The PDK used here is ASAP7 with modified .lib files: the timing, capacitance and power values were changed, while the .lef, .gds and wire RC files are unchanged. All results below are for the modified .lib, and differ from what the original PDK gives.

**src/rtl/reindeer_decode_stage_hs.sv**
```systemverilog
// RV32 decode stage with valid/ready handshakes, a 1-entry skid buffer, flush and illegal detection.
// Optional macro REINDEER_DECODE_RV32M_EN enables decoding of the M extension (OP with IR[25]=1).
module reindeer_decode_stage_hs #(
  parameter int unsigned XLEN          = 32,
  parameter int unsigned PC_BITWIDTH   = 32,
  parameter int unsigned REG_ADDR_BITS = 5,
  parameter int unsigned CSR_BITS      = 12
) (
  input  logic                     clk,
  input  logic                     reset_n,
  input  logic                     sync_reset,
  input  logic                     flush,
  input  logic                     in_valid,
  output logic                     in_ready,
  input  logic [XLEN-1:0]          IR_in,
  input  logic [PC_BITWIDTH-1:0]   PC_in,
  output logic [REG_ADDR_BITS-1:0] rs1,
  output logic [REG_ADDR_BITS-1:0] rs2,
  output logic [CSR_BITS-1:0]      csr,
  output logic                     csr_read_enable,
  output logic                     out_valid,
  input  logic                     out_ready,
  output logic [XLEN-1:0]          IR_out,
  output logic [PC_BITWIDTH-1:0]   PC_out,
  output logic [19:0]              ctl_vec,
  output logic                     illegal
);

  typedef enum logic [4:0] {
    OPC_LOAD     = 5'b00000,
    OPC_MISC_MEM = 5'b00011,
    OPC_OP_IMM   = 5'b00100,
    OPC_AUIPC    = 5'b00101,
    OPC_STORE    = 5'b01000,
    OPC_OP       = 5'b01100,
    OPC_LUI      = 5'b01101,
    OPC_BRANCH   = 5'b11000,
    OPC_JALR     = 5'b11001,
    OPC_JAL      = 5'b11011,
    OPC_SYSTEM   = 5'b11100
  } opcode_t;

  typedef enum logic [1:0] {
    ST_EMPTY = 2'd0,
    ST_ONE   = 2'd1,
    ST_FULL  = 2'd2
  } state_t;

  // First field is the MSB, so ctl_vec bit 0 is load_x_rs1.
  typedef struct packed {
    logic wfi;
    logic mret;
    logic misc_mem;
    logic csr_write;
    logic csr;
    logic system;
    logic store;
    logic load;
    logic branch;
    logic jalr;
    logic jal;
    logic auipc;
    logic lui;
    logic mul_div_funct3;
    logic alu_funct3;
    logic save_rd;
    logic load_y_store_off12;
    logic load_y_imm12;
    logic load_y_rs2;
    logic load_x_rs1;
  } ctl_t;

  typedef struct packed {
    logic [XLEN-1:0]        ir;
    logic [PC_BITWIDTH-1:0] pc;
    ctl_t                   ctl;
    logic                   illegal;
    logic                   csr_rd;
  } bundle_t;

  state_t  r_state;
  state_t  w_state_nxt;
  logic    r_in_ready;
  bundle_t r_out;
  bundle_t r_skid;
  bundle_t w_dec;

  logic    w_accept;
  logic    w_xfer;
  logic    w_ld_out_dec;
  logic    w_ld_out_skid;
  logic    w_ld_skid;

  ctl_t    w_ctl;
  logic    w_csr_rd;
  logic    w_known;
  logic    w_use_rd;
  logic    w_use_rs1;
  logic    w_use_rs2;
  logic    w_f3_bad;
  logic    w_mul_bad;
  logic    w_e_bad;
  logic    w_len_bad;
  logic    w_illegal;
  logic [2:0] w_f3;

  assign rs1 = IR_in[15 +: REG_ADDR_BITS];
  assign rs2 = IR_in[20 +: REG_ADDR_BITS];
  assign csr = IR_in[20 +: CSR_BITS];

  assign w_f3 = IR_in[14:12];

  always_comb begin
    w_ctl     = '0;
    w_csr_rd  = 1'b0;
    w_known   = 1'b1;
    w_use_rd  = 1'b0;
    w_use_rs1 = 1'b0;
    w_use_rs2 = 1'b0;
    w_f3_bad  = 1'b0;
    w_mul_bad = 1'b0;
    case (opcode_t'(IR_in[6:2]))
      OPC_OP_IMM: begin
        w_ctl.load_x_rs1   = 1'b1;
        w_ctl.load_y_imm12 = 1'b1;
        w_ctl.save_rd      = 1'b1;
        w_ctl.alu_funct3   = 1'b1;
        w_use_rd           = 1'b1;
        w_use_rs1          = 1'b1;
      end
      OPC_OP: begin
        w_ctl.load_x_rs1 = 1'b1;
        w_ctl.load_y_rs2 = 1'b1;
        w_ctl.save_rd    = 1'b1;
        w_use_rd         = 1'b1;
        w_use_rs1        = 1'b1;
        w_use_rs2        = 1'b1;
        if (IR_in[25]) begin
`ifdef REINDEER_DECODE_RV32M_EN
          w_ctl.mul_div_funct3 = 1'b1;
`else
          w_mul_bad = 1'b1;
`endif
        end else begin
          w_ctl.alu_funct3 = 1'b1;
        end
      end
      OPC_LUI: begin
        w_ctl.lui     = 1'b1;
        w_ctl.save_rd = 1'b1;
        w_use_rd      = 1'b1;
      end
      OPC_AUIPC: begin
        w_ctl.auipc   = 1'b1;
        w_ctl.save_rd = 1'b1;
        w_use_rd      = 1'b1;
      end
      OPC_JAL: begin
        w_ctl.jal     = 1'b1;
        w_ctl.save_rd = 1'b1;
        w_use_rd      = 1'b1;
      end
      OPC_JALR: begin
        w_ctl.jalr         = 1'b1;
        w_ctl.load_x_rs1   = 1'b1;
        w_ctl.load_y_imm12 = 1'b1;
        w_ctl.save_rd      = 1'b1;
        w_use_rd           = 1'b1;
        w_use_rs1          = 1'b1;
      end
      OPC_BRANCH: begin
        w_ctl.branch     = 1'b1;
        w_ctl.load_x_rs1 = 1'b1;
        w_ctl.load_y_rs2 = 1'b1;
        w_use_rs1        = 1'b1;
        w_use_rs2        = 1'b1;
      end
      OPC_LOAD: begin
        // Write-back for loads comes from the memory unit, not from this bundle.
        w_ctl.load         = 1'b1;
        w_ctl.load_x_rs1   = 1'b1;
        w_ctl.load_y_imm12 = 1'b1;
        w_use_rd           = 1'b1;
        w_use_rs1          = 1'b1;
      end
      OPC_STORE: begin
        w_ctl.store              = 1'b1;
        w_ctl.load_x_rs1         = 1'b1;
        w_ctl.load_y_rs2         = 1'b1;
        w_ctl.load_y_store_off12 = 1'b1;
        w_use_rs1                = 1'b1;
        w_use_rs2                = 1'b1;
      end
      OPC_MISC_MEM: begin
        w_ctl.misc_mem = 1'b1;
      end
      OPC_SYSTEM: begin
        w_ctl.system     = 1'b1;
        w_ctl.load_x_rs1 = 1'b1;
        w_ctl.mret       = (w_f3 == 3'b000) && (IR_in[24:20] == 5'b00010);
        w_ctl.wfi        = (w_f3 == 3'b000) && (IR_in[24:20] == 5'b00101);
        w_ctl.csr        = |w_f3;
        w_ctl.save_rd    = |w_f3;
        w_ctl.csr_write  = |IR_in[19:15];
        w_csr_rd         = |w_f3;
        w_use_rd         = |w_f3;
        // Immediate CSR forms carry a zimm in the rs1 field, not a register index.
        w_use_rs1        = (|w_f3) & ~w_f3[2];
        w_f3_bad         = (w_f3 == 3'b100);
      end
      default: w_known = 1'b0;
    endcase

    w_len_bad = (IR_in[1:0] != 2'b11);
    w_e_bad   = (REG_ADDR_BITS < 5) &&
                ((w_use_rd & IR_in[11]) | (w_use_rs1 & IR_in[19]) | (w_use_rs2 & IR_in[24]));
    w_illegal = w_len_bad | ~w_known | w_mul_bad | w_f3_bad | w_e_bad;

    if (w_len_bad | ~w_known | w_mul_bad) begin
      w_ctl    = '0;
      w_csr_rd = 1'b0;
    end
  end

  always_comb begin
    w_dec         = '0;
    w_dec.ir      = IR_in;
    w_dec.pc      = PC_in;
    w_dec.ctl     = w_ctl;
    w_dec.illegal = w_illegal;
    w_dec.csr_rd  = w_csr_rd;
  end

  assign out_valid = (r_state != ST_EMPTY);
  assign in_ready  = r_in_ready;
  assign w_accept  = in_valid & r_in_ready;
  assign w_xfer    = out_valid & out_ready;

  always_ff @(posedge clk or negedge reset_n) begin
    if (!reset_n) begin
      r_state    <= ST_EMPTY;
      r_in_ready <= 1'b0;
    end else begin
      r_state    <= w_state_nxt;
      r_in_ready <= (w_state_nxt != ST_FULL);
    end
  end

  always_comb begin
    w_state_nxt   = r_state;
    w_ld_out_dec  = 1'b0;
    w_ld_out_skid = 1'b0;
    w_ld_skid     = 1'b0;
    if (flush | sync_reset) begin
      w_state_nxt = ST_EMPTY;
    end else begin
      case (r_state)
        ST_EMPTY: begin
          if (w_accept) begin
            w_state_nxt  = ST_ONE;
            w_ld_out_dec = 1'b1;
          end
        end
        ST_ONE: begin
          if (w_accept && w_xfer) begin
            w_ld_out_dec = 1'b1;
          end else if (w_accept) begin
            w_state_nxt = ST_FULL;
            w_ld_skid   = 1'b1;
          end else if (w_xfer) begin
            w_state_nxt = ST_EMPTY;
          end
        end
        ST_FULL: begin
          if (w_xfer) begin
            w_state_nxt   = ST_ONE;
            w_ld_out_skid = 1'b1;
          end
        end
        default: w_state_nxt = ST_EMPTY;
      endcase
    end
  end

  always_ff @(posedge clk or negedge reset_n) begin
    if (!reset_n) begin
      r_out  <= '0;
      r_skid <= '0;
    end else begin
      if (w_ld_out_dec) begin
        r_out <= w_dec;
      end else if (w_ld_out_skid) begin
        r_out <= r_skid;
      end
      if (w_ld_skid) begin
        r_skid <= w_dec;
      end
    end
  end

  assign IR_out          = r_out.ir;
  assign PC_out          = r_out.pc;
  assign ctl_vec         = r_out.ctl;
  assign csr_read_enable = r_out.csr_rd;
  assign illegal         = r_out.illegal & out_valid;

endmodule

```
**config.mk**
```make
export PLATFORM = asap7
export DESIGN_NAME = reindeer_decode_stage_hs
export DESIGN_NICKNAME = d
export VERILOG_FILES = /design/src/rtl/reindeer_decode_stage_hs.sv
export SDC_FILE = /design/constraint.sdc
export NUM_CORES = 1
export LEC_CHECK = 0
export BC_NLDM_LIB_FILES = /design/modified/asap7sc7p5t_AO_RVT_FF_nldm_211120.lib /design/modified/asap7sc7p5t_INVBUF_RVT_FF_nldm_220122.lib /design/modified/asap7sc7p5t_OA_RVT_FF_nldm_211120.lib /design/modified/asap7sc7p5t_SIMPLE_RVT_FF_nldm_211120.lib /design/modified/asap7sc7p5t_SEQ_RVT_FF_nldm_220123.lib
export BUFFER_PORTS_ARGS = -buffer_cell BUFx2_ASAP7_75t_R
export CORE_MARGIN = 1
export CORE_UTILIZATION = 52
export CORNER = BC
export CTS_CLUSTER_SIZE = 8
export DETAILED_ROUTE_END_ITERATION = 8
export PLACE_DENSITY = 0.87
export SLEW_MARGIN = 5
export SYNTH_ARGS = -nofsm -noshare
export SYNTH_HDL_FRONTEND = slang
export SYNTH_SLANG_ARGS = --single-unit
```
**constraint.sdc**
```tcl
# times in ps, capacitances in fF
create_clock -name clk -period 220 [get_ports clk]
set_input_delay 11 -clock clk [delete_from_list [all_inputs] [get_ports clk]]
set_output_delay 11 -clock clk [all_outputs]
set_load 2 [all_outputs]
```
**asap7_excerpts/config.mk**
```make
# Some lines of asap7/config.mk
# A value set with ?= is a default, which the design's own settings replace.
export DONT_USE_CELLS          = *x1p*_ASAP7* *xp*_ASAP7*
export DONT_USE_CELLS          += SDF* ICG*
export PLACE_DENSITY ?= 0.60
export MIN_ROUTING_LAYER       ?= M2
export MIN_CLK_ROUTING_LAYER   ?= M4
export MAX_ROUTING_LAYER       ?= M7
```
**asap7_excerpts/tech.lef**
```lef
# Some lines of asap7/lef/asap7_tech_1x_201209.lef
LAYER M2
  TYPE ROUTING ;
  DIRECTION HORIZONTAL ;
  WIDTH 0.018 ;
  PITCH 0.045 0.036 ;
END M2
LAYER M3
  TYPE ROUTING ;
  DIRECTION VERTICAL ;
  PITCH 0.036 ;
  WIDTH 0.018 ;
END M3
LAYER M4
  TYPE ROUTING ;
  DIRECTION HORIZONTAL ;
  PITCH 0.048 ;
  WIDTH 0.024 ;
END M4
LAYER M5
  TYPE ROUTING ;
  DIRECTION VERTICAL ;
  PITCH 0.048 ;
  WIDTH 0.024 ;
END M5
LAYER M6
  TYPE ROUTING ;
  DIRECTION HORIZONTAL ;
  PITCH 0.064 ;
  WIDTH 0.032 ;
END M6
LAYER M7
  TYPE ROUTING ;
  DIRECTION VERTICAL ;
  PITCH 0.064 ;
  WIDTH 0.032 ;
  TYPE ROUTING ;
  DIRECTION VERTICAL ;
END M7
# Some lines of asap7/lef/asap7sc7p5t_28_R_1x_220121a.lef
SITE asap7sc7p5t
  CLASS CORE ;
  SIZE 0.054 BY 0.270 ;
END asap7sc7p5t
```
**asap7_excerpts/setRC.tcl**
```tcl
# Some lines of asap7/setRC.tcl
# kohm/um and fF/um, for estimates until the routed wires are extracted.
set_layer_rc -layer M2 -resistance 4.62311E-02 -capacitance 1.84542E-01
set_layer_rc -layer M3 -resistance 3.63251E-02 -capacitance 1.53955E-01
set_layer_rc -layer M4 -resistance 2.03083E-02 -capacitance 1.89434E-01
set_layer_rc -layer M5 -resistance 1.93005E-02 -capacitance 1.71593E-01
set_layer_rc -layer M6 -resistance 1.18619E-02 -capacitance 1.76146E-01
set_layer_rc -layer M7 -resistance 1.25311E-02 -capacitance 1.47030E-01
set_wire_rc -signal -resistance 3.23151E-02 -capacitance 1.73323E-01
set_wire_rc -clock -resistance 5.13971E-02 -capacitance 1.44549E-01
```
**asap7_excerpts/modified/cells.lib**
```liberty
/* Modified .lib (not the original ASAP7 values) */
/* An excerpt, not the whole library; the values are the modified ones that the flow read. It holds,
   for a selection of cell families, the type with the most instances after synthesis (run 1). It
   also covers part of the worst setup path after layout (run 1). Delay tables are given for some
   arcs of that path, cut to the rows and columns near its slews and loads. The other tables are
   samples, cut to their first index points. All files have the units and conditions of the first.
   Other cells, attributes and tables are omitted. */
/* /design/modified/asap7sc7p5t_AO_RVT_FF_nldm_211120.lib (modified) */
library (asap7sc7p5t_AO_RVT_FF_nldm_211120) {
  delay_model : table_lookup;
  capacitive_load_unit (1,ff);
  leakage_power_unit : "1pW";
  time_unit : "1ps";
  voltage_unit : "1V";
  nom_voltage : 0.77;
  lu_table_template (delay_template_7x7_x1) {
    variable_1 : input_net_transition;
    variable_2 : total_output_net_capacitance;
  }
  cell (AO21x1_ASAP7_75t_R) {
    area : 0.08748;
    leakage_power () {
      value : 45.9285;
    }
    pin (Y) {
      direction : output;
      function : "(A1 * A2) + (B)";
    }
    pin (A1) {
      direction : input;
      capacitance : 0.651008;
      rise_capacitance : 0.651008;
      fall_capacitance : 0.642177;
    }
    pin (A2) {
      direction : input;
      capacitance : 0.665882;
      rise_capacitance : 0.665882;
      fall_capacitance : 0.665701;
    }
    pin (B) {
      direction : input;
      capacitance : 0.666186;
      rise_capacitance : 0.658159;
      fall_capacitance : 0.666186;
    }
  }
  cell (AOI21x1_ASAP7_75t_R) {
    area : 0.11664;
    pin (Y) {
      direction : output;
      function : "(!A1 * !B) + (!A2 * !B)";
      timing () {
        related_pin : "A1";
        timing_sense : negative_unate;
        timing_type : combinational;
        cell_rise (delay_template_7x7_x1) {
          index_1 ("20, 40");
          index_2 ("1.44, 2.88, 5.76");
          values ( \
            "11.7704, 15.9675, 23.4082", \
            "14.4525, 19.393, 27.8084" \
          );
        }
      }
    }
    pin (A1) {
      direction : input;
      capacitance : 1.30178;
      rise_capacitance : 1.28444;
      fall_capacitance : 1.30178;
    }
    pin (A2) {
      direction : input;
      capacitance : 1.14426;
      rise_capacitance : 1.14328;
      fall_capacitance : 1.14426;
    }
    pin (B) {
      direction : input;
      capacitance : 1.3037;
      rise_capacitance : 1.3037;
      fall_capacitance : 1.30109;
    }
  }
}
/* /design/modified/asap7sc7p5t_INVBUF_RVT_FF_nldm_220122.lib (modified) */
library (asap7sc7p5t_INVBUF_RVT_FF_nldm_211120) {
  lu_table_template (delay_template_7x7_x1) {
    variable_1 : input_net_transition;
    variable_2 : total_output_net_capacitance;
  }
  power_lut_template (power_template_7x7_x1) {
    variable_1 : input_transition_time;
    variable_2 : total_output_net_capacitance;
  }
  cell (BUFx12f_ASAP7_75t_R) {
    area : 0.26244;
    pin (Y) {
      direction : output;
      function : "A";
      timing () {
        related_pin : "A";
        timing_sense : positive_unate;
        timing_type : combinational;
        cell_fall (delay_template_7x7_x1) {
          index_1 ("10, 20, 40");
          index_2 ("11.52, 23.04, 46.08");
          values ( \
            "23.4045, 27.8096, 35.5799", \
            "27.9396, 32.3708, 40.1622", \
            "34.6144, 39.1923, 47.1195" \
          );
        }
      }
    }
    pin (A) {
      direction : input;
      capacitance : 3.20015;
      rise_capacitance : 3.20015;
      fall_capacitance : 3.1942;
    }
  }
  cell (BUFx2_ASAP7_75t_R) {
    area : 0.0729;
    leakage_power () {
      value : 87.8484;
    }
    pin (Y) {
      direction : output;
      function : "A";
      internal_power () {
        related_pin : "A";
        rise_power (power_template_7x7_x1) {
          index_1 ("5, 10");
          index_2 ("1.44, 2.88");
          values ( \
            "0.175739, 0.183759", \
            "0.170479, 0.177462" \
          );
        }
      }
    }
    pin (A) {
      direction : input;
      capacitance : 0.709762;
      rise_capacitance : 0.709762;
      fall_capacitance : 0.709348;
    }
  }
  cell (INVx1_ASAP7_75t_R) {
    area : 0.04374;
    leakage_power () {
      value : 20.8744;
    }
    pin (Y) {
      direction : output;
      function : "!A";
      timing () {
        related_pin : "A";
        timing_sense : negative_unate;
        timing_type : combinational;
        cell_rise (delay_template_7x7_x1) {
          index_1 ("5, 10, 20");
          index_2 ("0.72, 1.44, 2.88");
          values ( \
            "6.12619, 8.45559, 13.0169", \
            "7.86955, 10.4392, 14.98", \
            "10.3367, 13.75, 19.1284" \
          );
        }
      }
    }
    pin (A) {
      direction : input;
      capacitance : 0.724739;
      rise_capacitance : 0.724699;
      fall_capacitance : 0.724739;
    }
  }
}
/* /design/modified/asap7sc7p5t_OA_RVT_FF_nldm_211120.lib (modified) */
library (asap7sc7p5t_OA_RVT_FF_nldm_211120) {
  lu_table_template (delay_template_7x7_x1) {
    variable_1 : input_net_transition;
    variable_2 : total_output_net_capacitance;
  }
  power_lut_template (power_template_7x7_x1) {
    variable_1 : input_transition_time;
    variable_2 : total_output_net_capacitance;
  }
  cell (OA211x2_ASAP7_75t_R) {
    area : 0.11664;
    leakage_power () {
      value : 86.7973;
    }
    pin (Y) {
      direction : output;
      function : "(A1 * B * C) + (A2 * B * C)";
      timing () {
        related_pin : "A1";
        timing_sense : positive_unate;
        timing_type : combinational;
        cell_rise (delay_template_7x7_x1) {
          index_1 ("5, 10");
          index_2 ("1.44, 2.88");
          values ( \
            "18.1975, 20.9089", \
            "19.532, 22.1534" \
          );
        }
      }
      internal_power () {
        related_pin : "C";
        when : "(!A1 * A2 * B)";
        rise_power (power_template_7x7_x1) {
          index_1 ("5, 10, 20");
          index_2 ("1.44, 2.88, 5.76");
          values ( \
            "0.145123, 0.148916, 0.154756", \
            "0.143777, 0.147442, 0.153332", \
            "0.142106, 0.145203, 0.147009" \
          );
        }
      }
    }
    pin (A1) {
      direction : input;
      capacitance : 0.465403;
      rise_capacitance : 0.46151;
      fall_capacitance : 0.465403;
    }
    pin (A2) {
      direction : input;
      capacitance : 0.49056;
      rise_capacitance : 0.490258;
      fall_capacitance : 0.49056;
    }
    pin (B) {
      direction : input;
      capacitance : 0.375835;
      rise_capacitance : 0.375835;
      fall_capacitance : 0.37005;
    }
    pin (C) {
      direction : input;
      capacitance : 0.384644;
      rise_capacitance : 0.384644;
      fall_capacitance : 0.377662;
    }
  }
}
/* /design/modified/asap7sc7p5t_SIMPLE_RVT_FF_nldm_211120.lib (modified) */
library (asap7sc7p5t_SIMPLE_RVT_FF_nldm_250407) {
  lu_table_template (delay_template_7x7) {
    variable_1 : input_net_transition;
    variable_2 : total_output_net_capacitance;
  }
  cell (AND2x2_ASAP7_75t_R) {
    area : 0.08748;
    cell_leakage_power : 54.8337;
    leakage_power () {
      value : 54.8337;
    }
    pin (Y) {
      direction : output;
      function : "(A * B)";
    }
    pin (A) {
      direction : input;
      capacitance : 0.554216;
      rise_capacitance : 0.554216;
      fall_capacitance : 0.543151;
    }
    pin (B) {
      direction : input;
      capacitance : 0.565471;
      rise_capacitance : 0.564616;
      fall_capacitance : 0.565471;
    }
  }
  cell (AND2x6_ASAP7_75t_R) {
    area : 0.17496;
    pin (Y) {
      direction : output;
      function : "(A * B)";
      timing () {
        related_pin : "A";
        timing_sense : positive_unate;
        timing_type : combinational;
        cell_fall (delay_template_7x7) {
          index_1 ("5, 10, 20");
          index_2 ("5.76, 11.52, 23.04");
          values ( \
            "19.7775, 23.0912, 28.7054", \
            "21.6561, 24.9696, 30.6075", \
            "25.4326, 28.7316, 34.3784" \
          );
        }
      }
    }
    pin (A) {
      direction : input;
      capacitance : 1.10547;
      rise_capacitance : 1.10547;
      fall_capacitance : 1.08327;
    }
    pin (B) {
      direction : input;
      capacitance : 1.06515;
      rise_capacitance : 1.06387;
      fall_capacitance : 1.06515;
    }
  }
  cell (NAND2x1_ASAP7_75t_R) {
    area : 0.08748;
    cell_leakage_power : 44.5439;
    leakage_power () {
      value : 44.5439;
    }
    pin (Y) {
      direction : output;
      function : "(!A) + (!B)";
      timing () {
        related_pin : "A";
        timing_sense : negative_unate;
        timing_type : combinational;
        cell_rise (delay_template_7x7) {
          index_1 ("5, 10");
          index_2 ("0.72, 1.44, 2.88");
          values ( \
            "9.38348, 11.8062, 16.5157", \
            "11.3667, 13.8039, 18.5454" \
          );
        }
      }
    }
    pin (A) {
      direction : input;
      capacitance : 1.01424;
      rise_capacitance : 1.01424;
      fall_capacitance : 0.982591;
    }
    pin (B) {
      direction : input;
      capacitance : 1.01572;
      rise_capacitance : 1.0142;
      fall_capacitance : 1.01572;
    }
  }
  cell (NOR2x1_ASAP7_75t_R) {
    area : 0.08748;
    cell_leakage_power : 39.4507;
    leakage_power () {
      value : 39.4507;
    }
    pin (Y) {
      direction : output;
      function : "(!A * !B)";
      timing () {
        related_pin : "A";
        timing_sense : negative_unate;
        timing_type : combinational;
        cell_rise (delay_template_7x7) {
          index_1 ("5, 10, 20");
          index_2 ("0.72, 1.44, 2.88");
          values ( \
            "5.83477, 7.45926, 10.6366", \
            "6.88282, 8.55916, 11.7524", \
            "8.23304, 10.2317, 13.7799" \
          );
        }
      }
    }
    pin (A) {
      direction : input;
      capacitance : 1.03497;
      rise_capacitance : 1.00011;
      fall_capacitance : 1.03497;
    }
    pin (B) {
      direction : input;
      capacitance : 1.04898;
      rise_capacitance : 1.04898;
      fall_capacitance : 1.04712;
    }
  }
  cell (OR3x1_ASAP7_75t_R) {
    area : 0.08748;
    cell_leakage_power : 64.798;
    leakage_power () {
      value : 64.798;
    }
    pin (Y) {
      direction : output;
      function : "(A) + (B) + (C)";
    }
    pin (A) {
      direction : input;
      capacitance : 0.777897;
      rise_capacitance : 0.777897;
      fall_capacitance : 0.776436;
    }
    pin (B) {
      direction : input;
      capacitance : 0.729693;
      rise_capacitance : 0.715737;
      fall_capacitance : 0.729693;
    }
    pin (C) {
      direction : input;
      capacitance : 0.769059;
      rise_capacitance : 0.753464;
      fall_capacitance : 0.769059;
    }
  }
  cell (OR4x2_ASAP7_75t_R) {
    area : 0.11664;
    pin (Y) {
      direction : output;
      function : "(A) + (B) + (C) + (D)";
      timing () {
        related_pin : "A";
        timing_sense : positive_unate;
        timing_type : combinational;
        cell_fall (delay_template_7x7) {
          index_1 ("5, 10, 20, 40");
          index_2 ("2.88, 5.76");
          values ( \
            "34.6255, 40.4488", \
            "35.7685, 41.5891", \
            "38.6529, 44.478", \
            "44.9057, 50.6882" \
          );
        }
      }
    }
    pin (A) {
      direction : input;
      capacitance : 0.781774;
      rise_capacitance : 0.781774;
      fall_capacitance : 0.780408;
    }
    pin (B) {
      direction : input;
      capacitance : 0.730624;
      rise_capacitance : 0.716705;
      fall_capacitance : 0.730624;
    }
    pin (C) {
      direction : input;
      capacitance : 0.727903;
      rise_capacitance : 0.71339;
      fall_capacitance : 0.727903;
    }
    pin (D) {
      direction : input;
      capacitance : 0.749361;
      rise_capacitance : 0.733055;
      fall_capacitance : 0.749361;
    }
  }
  cell (TIEHIx1_ASAP7_75t_R) {
    area : 0.04374;
    cell_leakage_power : 0.475665;
    leakage_power () {
      value : 0.475665;
    }
    pin (H) {
      direction : output;
      function : "1";
    }
  }
}
/* /design/modified/asap7sc7p5t_SEQ_RVT_FF_nldm_220123.lib (modified) */
library (asap7sc7p5t_SEQ_RVT_FF_nldm_220123) {
  lu_table_template (delay_template_7x7) {
    variable_1 : input_net_transition;
    variable_2 : total_output_net_capacitance;
  }
  power_lut_template (passive_power_template_7x1) {
    variable_1 : input_transition_time;
  }
  cell (DFFASRHQNx1_ASAP7_75t_R) {
    area : 0.37908;
    leakage_power () {
      value : 190.671;
    }
    pin (QN) {
      direction : output;
      function : "IQN";
      timing () {
        related_pin : "CLK";
        timing_sense : non_unate;
        timing_type : rising_edge;
        cell_fall (delay_template_7x7) {
          index_1 ("20, 40, 80");
          index_2 ("2.88, 5.76");
          values ( \
            "56.209, 66.803", \
            "60.7604, 71.3629", \
            "66.8234, 77.4211" \
          );
        }
      }
    }
    pin (CLK) {
      direction : input;
      capacitance : 0.613845;
      rise_capacitance : 0.613845;
      fall_capacitance : 0.613609;
      internal_power () {
        when : "(!D * !RESETN * !SETN * !QN)";
        rise_power (passive_power_template_7x1) {
          index_1 ("5, 10, 20");
          values ( \
            "0.264255, 0.260431, 0.256728" \
          );
        }
      }
    }
    pin (D) {
      direction : input;
      capacitance : 0.760583;
      rise_capacitance : 0.760583;
      fall_capacitance : 0.757023;
    }
    pin (RESETN) {
      direction : input;
      capacitance : 0.979549;
      rise_capacitance : 0.979549;
      fall_capacitance : 0.97637;
    }
    pin (SETN) {
      direction : input;
      capacitance : 1.42064;
      rise_capacitance : 1.41777;
      fall_capacitance : 1.42064;
    }
    ff (IQN,IQNN) {
      clear : "!SETN";
      clocked_on : "CLK";
      next_state : "!D";
      preset : "!RESETN";
    }
  }
}
```
The following results are with the modified .lib, not the original.
# Use of the excerpt's cells after synthesis (run 1)

Instances and area:

| library cell                  | number | area (sq um) |
|---|---|---|
| DFFASRHQNx1                   | 169    | 64.065 |
| BUFx2                         | 132    | 9.623 |
| INVx1                         | 111    | 4.855 |
| AO21x1                        | 82     | 7.173 |
| OA211x2                       | 74     | 8.631 |
| NAND2x1                       | 74     | 6.474 |
| NOR2x1                        | 71     | 6.211 |
| AOI21x1                       | 66     | 7.698 |
| AND2x2                        | 10     | 0.875 |
| OR3x1                         | 9      | 0.787 |
| BUFx12f                       | 7      | 1.837 |
| TIEHIx1                       | 1      | 0.044 |
| types not in the excerpt (22) | 100    | 11.868 |
| all cells                     | 906    | 130.141 |

# Cell delays on the worst setup path of the routed design (run 1)

Loads are pin plus wire capacitance. Wire resistance can move a delay away from a plain table lookup.

Kind: register -> register
Launch clock arrival: 106.6 ps

Arc by arc:

| library cell | arc       | transitions  | input wire delay (ps) | input slew (ps) | fanout | load (fF) | arc delay (ps) | arrival at the output (ps) |
|---|---|---|---|---|---|---|---|---|
| DFFASRHQNx1  | CLK to QN | rise to fall | 0.0                   | 22.3            | 4      | 4.25      | 61.7           | 168.3 |
| BUFx3        | A to Y    | fall to fall | 0.2                   | 38.5            | 3      | 3.13      | 34.6           | 203.1 |
| OR4x2        | A to Y    | fall to fall | 0.2                   | 14.6            | 3      | 4.80      | 40.6           | 243.9 |
| BUFx6f       | A to Y    | fall to fall | 0.5                   | 24.7            | 3      | 4.22      | 27.2           | 271.6 |
| AND2x6       | A to Y    | fall to fall | 0.4                   | 11.7            | 5      | 17.06     | 26.1           | 298.2 |
| BUFx12f      | A to Y    | fall to fall | 4.2                   | 27.2            | 12     | 17.39     | 30.7           | 333.0 |
| AOI21x1      | A1 to Y   | fall to rise | 4.6                   | 25.3            | 1      | 1.67      | 13.1           | 350.7 |

Arrival time: 351.0 ps
Data required time: 311.0 ps
Setup slack: -40.0 ps

The following results are with the modified .lib, not the original.
==> results of run 1 <==
## layout make-up
cell class | count | area, µm² | share of cell area, %
tie | 170 | 7.44 | 4.03
inverter | 111 | 4.91 | 2.66
timing repair buffer | 589 | 49.0 | 26.5
multi-input combinational | 471 | 48.9 | 26.5
clock inverter | 8 | 1.90 | 1.03
tap | 116 | 3.38 | 1.83
clock buffer | 24 | 5.06 | 2.74
sequential | 169 | 64.1 | 34.7
## timing repair
item,4_1_cts,5_1_grt
hold endpoints to repair,338,65
hold buffers,265,45
setup buffers,9,24
setup endpoints to repair,168,193
gates cloned,17,4
pin swaps,18,23
## logic make-up (layout without fill, tap and decap cells)
logic type | after synthesis | after routing
DFF | 169 | 169
buffers and inverters | 271 | 732
AOI/OAI and AO/OA | 266 | 268
other | 2 | 170
and+or+nand+nor | 198 | 203
## metrics by stage
| step | TNS (ps) | utilization (%) | hold slack [ps] | setup WS, ps | total power [mW] |
|---|---|---|---|---|---|
| detailed placement | -2852 | 59.4 | 29.5 | -23.2 | 1.93 |
| global route | -5514 | 74.8 | 0.307 | -44.5 | 3.30 |
| finish | -4886 | 74.8 | 3.26 | -40.0 | 3.22 |
| CTS | -4265 | 72.1 | -60.2 | -35.9 | 3.11 |
| global placement | -2530 | 59.4 | 28.8 | -20.5 | 1.92 |
| floorplan | -2743 | - | -7.59 | -24.3 | 1.80 |
## worst max-delay path, delay by kind of cell, from the launching register on
family / cells / cell delay, ps
and+or+nand+nor: 2 / 67
DFF: 1 / 62
AOI/OAI and AO/OA: 1 / 13
buffers and inverters: 3 / 92
## routing by layer
layer  share of wire [%]  up-vias  track usage [%]
M1                     -     3969                -
M7                     0        -                0
M4                    14      113             3.52
M5                   2.5        0             2.74
M3                    55     1119             28.7
M6                     0        0                0
M2                    29     6057             27.9
## layout by cell type, fill, tap and decap left out, types with 16 or more instances in the layout
master       synthesis  routed
BUFx6f              12      44
BUFx2              132     479
INVx1              111     107
BUFx10               0      16
NOR2x1              71      70
AO21x1              82      82
NAND2x1             74      63
DFFASRHQNx1        169     169
BUFx3                2      53
TIEHIx1              1     169
OA211x2             74      74
AOI21x1             66      68
## power groups by stage
stage	sequential (mW)	clock (mW)	combinational, mW
final	1.21	1.09	0.916
after global placement	1.22	0	0.695
after global routing	1.22	1.13	0.954
after detailed placement	1.23	0	0.707
after floorplan	1.20	0	0.593
after CTS	1.20	1.09	0.816
## registers in the layout, summed over array words and instances, names as in the netlist
name	cells
r_state	2
ctl_vec	18
IR_out	32
r_skid	83
r_out	1
PC_out	32
in_ready	1
## worst paths after layout
| check | endpoint | startpoint | slack (ps) |
|---|---|---|---|
| max in group asynchronous | r_skid[1] | reset_n | 89 |
| min reg2reg | r_skid[9] | r_skid[9] | 41 |
| min | r_skid[79] | IR_in[25] | 3 |
| max reg2reg | PC_out[14] | r_state[1] | -40 |
| min in group asynchronous | PC_out[23] | reset_n | 9 |
| max | PC_out[14] | r_state[1] | -40 |
==> impl_metrics.ini, run 1 <==
[detailed_routing]
wire_per_inst_um = 2.24
viasPerCell = 6.79
wl_m4_um = 503
drtAntennaViolNets = 0
drtIter0Drc = 322
routed_wl_um = 3710
detailroute.wirelength.m3_um = 2050
via_count = 11258
first_pass_iters = 4
drt-m2-wl_um = 1060
drc = 0

[global_route]
grt_first_pass_wirelength_um = 5320
grt_max_degree = 45
grt_pass1_vias = 10133
grt_overflow = 0
track_usage_pct = 12.9

[timing]
relSlewSlack_pct = 63.4
clock_skew_ps = 7.75
slew_viol_final = 0
fin_crit_sh_pct = 118
grt_setup_unrepaired = yes
min_period_ps = 260
fmax_ghz = 3.85
setup_ws_ps = -40.0
setup_violations = 169
finalHoldViolCount = 0
tightest_slew_ps = 117

[critical_path]
crit_required_ps = 311
crit_type = register to register
critPathMaxFanout = 12
r2r_cells = 6
slowest_stage = DFFASRHQNx1
start_kind = register
cpPeakStageDelay_ps = 62
path_cells = BUFx3, OR4x2, BUFx6f, AND2x6, BUFx12f, AOI21x1
end_kind = register
cp.arrival_ps = 351

[final_layout]
drive_gt1_share_pct = 49.6
final.fill_count = 950
diodes = 0
fin_cells = 1658
fin_area_um2 = 185
nNetsFinal = 1599
layout-area-overhead-vs-synth_pct = 41.9

[clocking]
cts_tree = built
path_clk_slew_ps = 22
clk_latency_ps = 109
cts_buffers = 17
cts_root_buf = BUFx4
max-clock-path-buffers = 2
cts_max_level = 4
cts.sinks = 169

[synth]
ys_top_cells_by_area = DFFASRHQNx1, BUFx2, OA211x2
synthCells = 906
ys_ff_latch = 169
synth_xor_area_share_pct = 0
yosysMostFrequentCell = DFFASRHQNx1
synthAdderAreaFrac_pct = 0
yosysTopAreaCell = DFFASRHQNx1
synth-simple-area-share_pct = 13.7
yosys_warnings = 1
ys.flop_type = DFFASRHQNx1
synth_area_um2 = 130
async_flop_share_pct = 100
synth_common_cells = DFFASRHQNx1, BUFx2, INVx1
synth_seq_area_share_pct = 49.2
synth_top_cell_area_share_pct = 49.2
postSynthAreaPerCell_um2 = 0.144
synth_compound_area_share_pct = 22.4
synth_cell_types = 34
synth_comb_area_leader = compound AO/OA/AOI/OAI gates

[place]
dp.cells = 1264
dp_hpwl_um = 1950
gp_congestion = 0.549
io_buffers = 178
place_area_um2 = 147

[min_path]
holdPathStages = 5
hold_class = input pin to register

[power]
p_int_mw = 1.98
seqPwrFrac_pct = 37.5
power_frac_comb_pct = 28.5
cellLeakagePower_nw = 95.5
clock_power_share_pct = 34.0
ir_worst_vdd_mv = 9.66
p_sw_share_pct = 38.5
p_switching_mw = 1.24
p_per_area_nw_per_um2 = 17400

[floorplan]
ios = 180
die_w_um = 17.8
core_area_um2 = 247
initial_core_util_pct = 52.7
num_rows = 58
die_h_um = 17.8
die-area_um2 = 318

[run_status]
outcome = complete, but fails checks
violations = setup timing

[flow_run]
cap_violations = 0
No activity file was read; power rests on OpenSTA's default activity.
==> run 2, diff against run 1 <==
MAX_ROUTING_LAYER = M5   (was unset)
The following results are with the modified .lib, not the original.
==> run 2 against run 1 <==
Compared with the run above:
- core utilization is 1.5 points lower
- register-to-register slack is essentially flat
- hold slack better by 0.86 ps
- global-route usage grew 3.5 points
- final cell count is 1.0% lower
- routed wire length is 3.2% lower
- sequential power is essentially flat
- power fell by 3.5%
- non-clock buffer count fell by 14
- combinational power is 3.2% lower
- the flow still finishes with violations (setup timing)
- critical path depth shrank 1
==> impl_metrics.ini, run 2 (same netlist as run 1, synthesis figures left out) <==
[run_status]
outcome = complete, but fails checks
violations = setup timing

[floorplan]
die-area_um2 = 318
die_w_um = 17.8
num_rows = 58
initial_core_util_pct = 52.7
core_area_um2 = 247
die_h_um = 17.8
ios = 180

[critical_path]
crit_type = register to register
r2r_cells = 5
cpPeakStageDelay_ps = 65
r2r_end = r_skid[51]
crit_required_ps = 309
critPathMaxFanout = 32
r2r_start = r_state[0]
path_cells = BUFx3, OR5x2, NOR2x2, BUFx12f, AO21x1
slowest_stage = DFFASRHQNx1
cp_top_family = simple AND/OR/NAND/NOR gates
start_kind = register
worst-path-buf-inv = 2
end_kind = register
cp.arrival_ps = 351
r2r_setup_slack_ps = -41

[timing]
grt_setup_unrepaired = yes
slew_viol_final = 0
finalHoldViolCount = 0
fin_crit_sh_pct = 119
setup_violations = 170
timing.hold.ws_ps = 4.13
setup_ws_ps = -41.4
tns_ps = -4785
tightest_slew_ps = 110
min_period_ps = 261
relSlewSlack_pct = 65.5
clock_skew_ps = 7.74
fmax_ghz = 3.83

[global_route]
track_usage_pct = 16.4
grt_max_degree = 44
grt_first_pass_wirelength_um = 5190
grt_pass1_vias = 9867
grt_overflow = 0

[min_path]
hp-start = out_ready
min_to = r_state[0]
hold_class = input pin to register
holdPathStages = 6

[clocking]
cts_max_level = 4
max-clock-path-buffers = 2
clk_latency_ps = 107
cts_tree = built
path_clk_slew_ps = 23
cts_root_buf = BUFx4
cts_buffers = 17
cts.sinks = 169

[detailed_routing]
drtIter0Drc = 321
first_pass_iters = 4
wire_per_inst_um = 2.19
drc = 0
drtAntennaViolNets = 0
detailroute.wirelength.m3_um = 1960
wl_m4_um = 465
via_count = 11070
routed_wl_um = 3590
drt-m2-wl_um = 1070
viasPerCell = 6.75

[power]
ir_worst_vdd_mv = 8.22
p_sw_share_pct = 38.8
cellLeakagePower_nw = 91.6
clock_power_share_pct = 32.4
p_per_area_nw_per_um2 = 17200
seqPwrFrac_pct = 39.0
p_int_mw = 1.90
power_frac_comb_pct = 28.6
power_mw = 3.10
p_switching_mw = 1.21

[place]
dp.cells = 1260
io_buffers = 178
gp_congestion = 0.614
dp_hpwl_um = 1940

[final_layout]
nNetsFinal = 1583
diodes = 0
layout-area-overhead-vs-synth_pct = 39.1
final_common_cell = BUFx2
layout_common_cells = BUFx2, DFFASRHQNx1, TIEHIx1
largest_reg_flops = 83
top_register = r_skid
finish.utilization_pct = 73.3
drive_gt1_share_pct = 49.3
fin_cells = 1641

[flow_run]
cap_violations = 0
run 2: final cells by class:
cell class | count | area [µm²]
flip-flops and latches | 169 | 64.1
clock buffers | 24 | 4.58
clock inverters | 7 | 1.11
well taps | 116 | 3.38
inverters | 111 | 4.91
fillers | 956 | 66.0
repair buffers | 575 | 46.7
multi-input cells | 469 | 48.8
tie cells | 170 | 7.44
run 2: metal layers:
layer / vias up / part of all wire (%) / GRT usage, %
M6: 0 / 0 / -
M1: 3934 / - / -
M3: 1116 / 55 / 28.1
M5: 0 / 2.5 / 2.78
M7: - / 0 / -
M2: 5919 / 30 / 27.5
M4: 101 / 13 / 2.69
run 2: worst max-delay path by stage:
stage / from / endpoint / depth (start not counted)
floorplan: r_state[1] / ctl_vec[14] / 6
global placement: r_state[0] / IR_out[11] / 6
detailed placement: r_state[0] / r_skid[50] / 5
CTS: r_state[0] / IR_out[8] / 6
global route: r_state[0] / r_skid[70] / 7
finish: r_state[0] / r_skid[51] / 5
run 2: worst min-delay path: stages:
cell and delay [ps]:
BUFx2 16, BUFx2 20, BUFx2 24, BUFx2 26, AO21x1 16, AND3x1 14
run 2: repair_timing:
| item | in CTS | in global routing |
|---|---|---|
| setup endpoints to repair | 168 | 187 |
| hold buffers | 263 | 48 |
| cloned | 8 | 7 |
| pin swaps | 30 | 12 |
| hold endpoints to repair | 338 | 68 |
| setup buffers | 6 | 18 |
run 2: metrics by stage:
stage | worst slack [ps] | instance area, µm²
floorplan | -24.3 | 140
global placement | -23.2 | 146
detailed placement | -25.4 | 146
CTS | -36.2 | 174
global route | -43.9 | 181
finish | -41.4 | 181
run 2: power by group through the flow:
stage	clock, mW	sequential [mW]	combinational, mW
after detailed placement	0	1.23	0.707
final	1.01	1.21	0.887
after global placement	0	1.22	0.693
after CTS	1.01	1.20	0.805
after global routing	1.04	1.22	0.923
after floorplan	0	1.20	0.593
==> run 3, diff against run 2 <==
--- a/constraint.sdc
+++ b/constraint.sdc
@@ -4,2 +4,2 @@
 set_output_delay 11 -clock clk [all_outputs]
-set_load 2 [all_outputs]
+set_load 10 [all_outputs]
The following results are with the modified .lib, not the original.
==> run 3 against run 2 <==
Compared with the run above:
- the flow still finishes with violations (setup timing)
- non-clock buffer count increased by 64
- via count increased by 5.5%
- register-to-register slack got worse by 6 ps
- largest cell class unchanged
- clock skew about the same
- count of clock-buffer cells in the layout unchanged
- first-iteration DRC count decreased by 6.2%
- critical endpoint is now PC_out[13]
- power increased by 24%
- clock power about the same
- global-route usage increased by 2.1 points
- setup slack got worse by 6.1 ps
==> impl_metrics.ini, run 3 (same netlist as run 1, synthesis figures left out) <==
[floorplan]
ios = 180
die_h_um = 17.8
die_w_um = 17.8
initial_core_util_pct = 52.7
die-area_um2 = 318
core_area_um2 = 247
num_rows = 58

[clocking]
cts_tree = built
cts.sinks = 169
cts_buffers = 17
cts_max_level = 4
path_clk_slew_ps = 21
cts_root_buf = BUFx4
max-clock-path-buffers = 2
clk_latency_ps = 109

[critical_path]
critPathMaxFanout = 21
slowest_stage = DFFASRHQNx1
cp.depth = 7
path_cells = BUFx3, NOR2x1, OR5x2, NAND2x2, BUFx4f, OA211x2, AOI21x1
crit_type = register to register
r2r_cells = 7
end_kind = register
cp-startpoint = r_state[0]
r2r_start = r_state[0]
r2r_setup_slack_ps = -48
r2r_end = PC_out[13]
crit_required_ps = 320
worst-path-buf-inv = 2
cp.arrival_ps = 367
start_kind = register
cpPeakStageDelay_ps = 61
cp_top_family = simple AND/OR/NAND/NOR gates
crit_path_end = PC_out[13]

[global_route]
grt_first_pass_wirelength_um = 5770
busiest_layer = M3
grt_overflow = 0
grt_max_degree = 44
grt_util_m3_pct = 32.4
use_m2_pct = 30.3
gr-usage-m4_pct = 2.90
track_usage_pct = 18.5
grt_pass1_vias = 10645

[timing]
setup_violations = 174
slew_viol_final = 0
grt_setup_unrepaired = yes
clock_skew_ps = 7.75
min_period_ps = 268
finalHoldViolCount = 0
setup_ws_ps = -47.5
tns_ps = -5614
relSlewSlack_pct = 20.2
tightest_slew_ps = 255
fin_crit_sh_pct = 122
fmax_ghz = 3.74

[final_layout]
drive_gt1_share_pct = 55.7
final_common_cell = BUFx2
layout-area-overhead-vs-synth_pct = 49.4
top_register = r_skid
nNetsFinal = 1648
largest_reg_flops = 83
layout_common_cells = BUFx2, DFFASRHQNx1, TIEHIx1
diodes = 0

[flow_run]
cap_violations = 0

[min_path]
hold_class = input pin to register

[power]
ir_worst_vdd_mv = 9.10
power_frac_comb_pct = 41.4
clock_power_share_pct = 26.8
cellLeakagePower_nw = 110
p_int_mw = 2.15
p_sw_share_pct = 44.3
p_switching_mw = 1.71
seqPwrFrac_pct = 31.9
p_per_area_nw_per_um2 = 19800

[detailed_routing]
via_count = 11684
drc = 0
viasPerCell = 6.85
wl_m4_um = 513
first_pass_iters = 4
drtIter0Drc = 301
drtAntennaViolNets = 0
drt-m2-wl_um = 1180
detailroute.wirelength.m3_um = 2320
routed_wl_um = 4140
wire_per_inst_um = 2.43

[run_status]
violations = setup timing
outcome = complete, but fails checks

[place]
io_buffers = 178
gp_congestion = 0.609
post-place-ws_ps = -25.5
dp_hpwl_um = 1920
## run 3: changes by cell type in the layout (fill, tap and decap cells not counted), sizes merged
cell and delta:
AND2 -1, NOR2 +3, AND4 -1, INV +2
BUF +64, CKINVDC -2
## run 3: worst min path at each step
| stage | start | end | cells after the start |
|---|---|---|---|
| floorplan | reset_n | IR_out[0] | 0 |
| global placement | reset_n | PC_out[16] | 1 |
| detailed placement | reset_n | PC_out[16] | 1 |
| global route | IR_in[10] | r_skid[64] | 6 |
| CTS | flush | r_state[1] | 4 |
| finish | in_valid | r_state[0] | 7 |
## run 3: tightest hold or removal path: cells and delay by family
kind | cells | cell delay, ps
buffers and inverters | 4 | 80
AND/OR/NAND/NOR | 3 | 32
## run 3: repair_timing
action | 4_1_cts | 5_1_grt
cloned | 21 | 5
hold buffers | 274 | 36
endpoints found under the setup margin | 252 | 251
setup buffers | 54 | 23
hold endpoints to repair | 338 | 52
pin swaps | 29 | 11
resized for setup | 266 | 143
## run 3: power groups by stage
stage	Combinational, mW	Sequential [mW]	Clock, mW
final	1.59	1.23	1.03
after global placement	1.06	1.22	0
after global routing	1.64	1.24	1.06
after floorplan	0.960	1.20	0
after CTS	1.43	1.19	1.02
after detailed placement	1.07	1.23	0
## run 3: cell type report
type,instances,area [µm²]
flip-flops and latches,169,64.1
inverters,111,5.92
fillers,882,52.5
well taps,116,3.38
repair buffers,639,59.2
tie cells,170,7.44
clock buffers,24,4.74
clock inverters,7,0.685
multi-input cells,470,49.0
## run 3: layer usage
layer	part of all wire, %	up-vias
M3	56	1208
M2	28	6272
M5	3.1	0
M1	-	4063
M6	0	0
M7	0	-
M4	12	141
## run 3: per-stage QoR
stage / utilization [%] / hold WS [ps] / instances / total power [mW] / instance area, µm²
detailed placement: 59.4 / 28.6 / 1262 / 2.30 / 147
global placement: 59.4 / 29.8 / 1262 / 2.29 / 147
global route: 78.7 / 0.904 / 1706 / 3.94 / 194
floorplan: - / -7.59 / 1074 / 2.16 / 140
CTS: 75.3 / -48.0 / 1642 / 3.64 / 186
finish: 78.7 / 2.41 / 1706 / 3.86 / 194
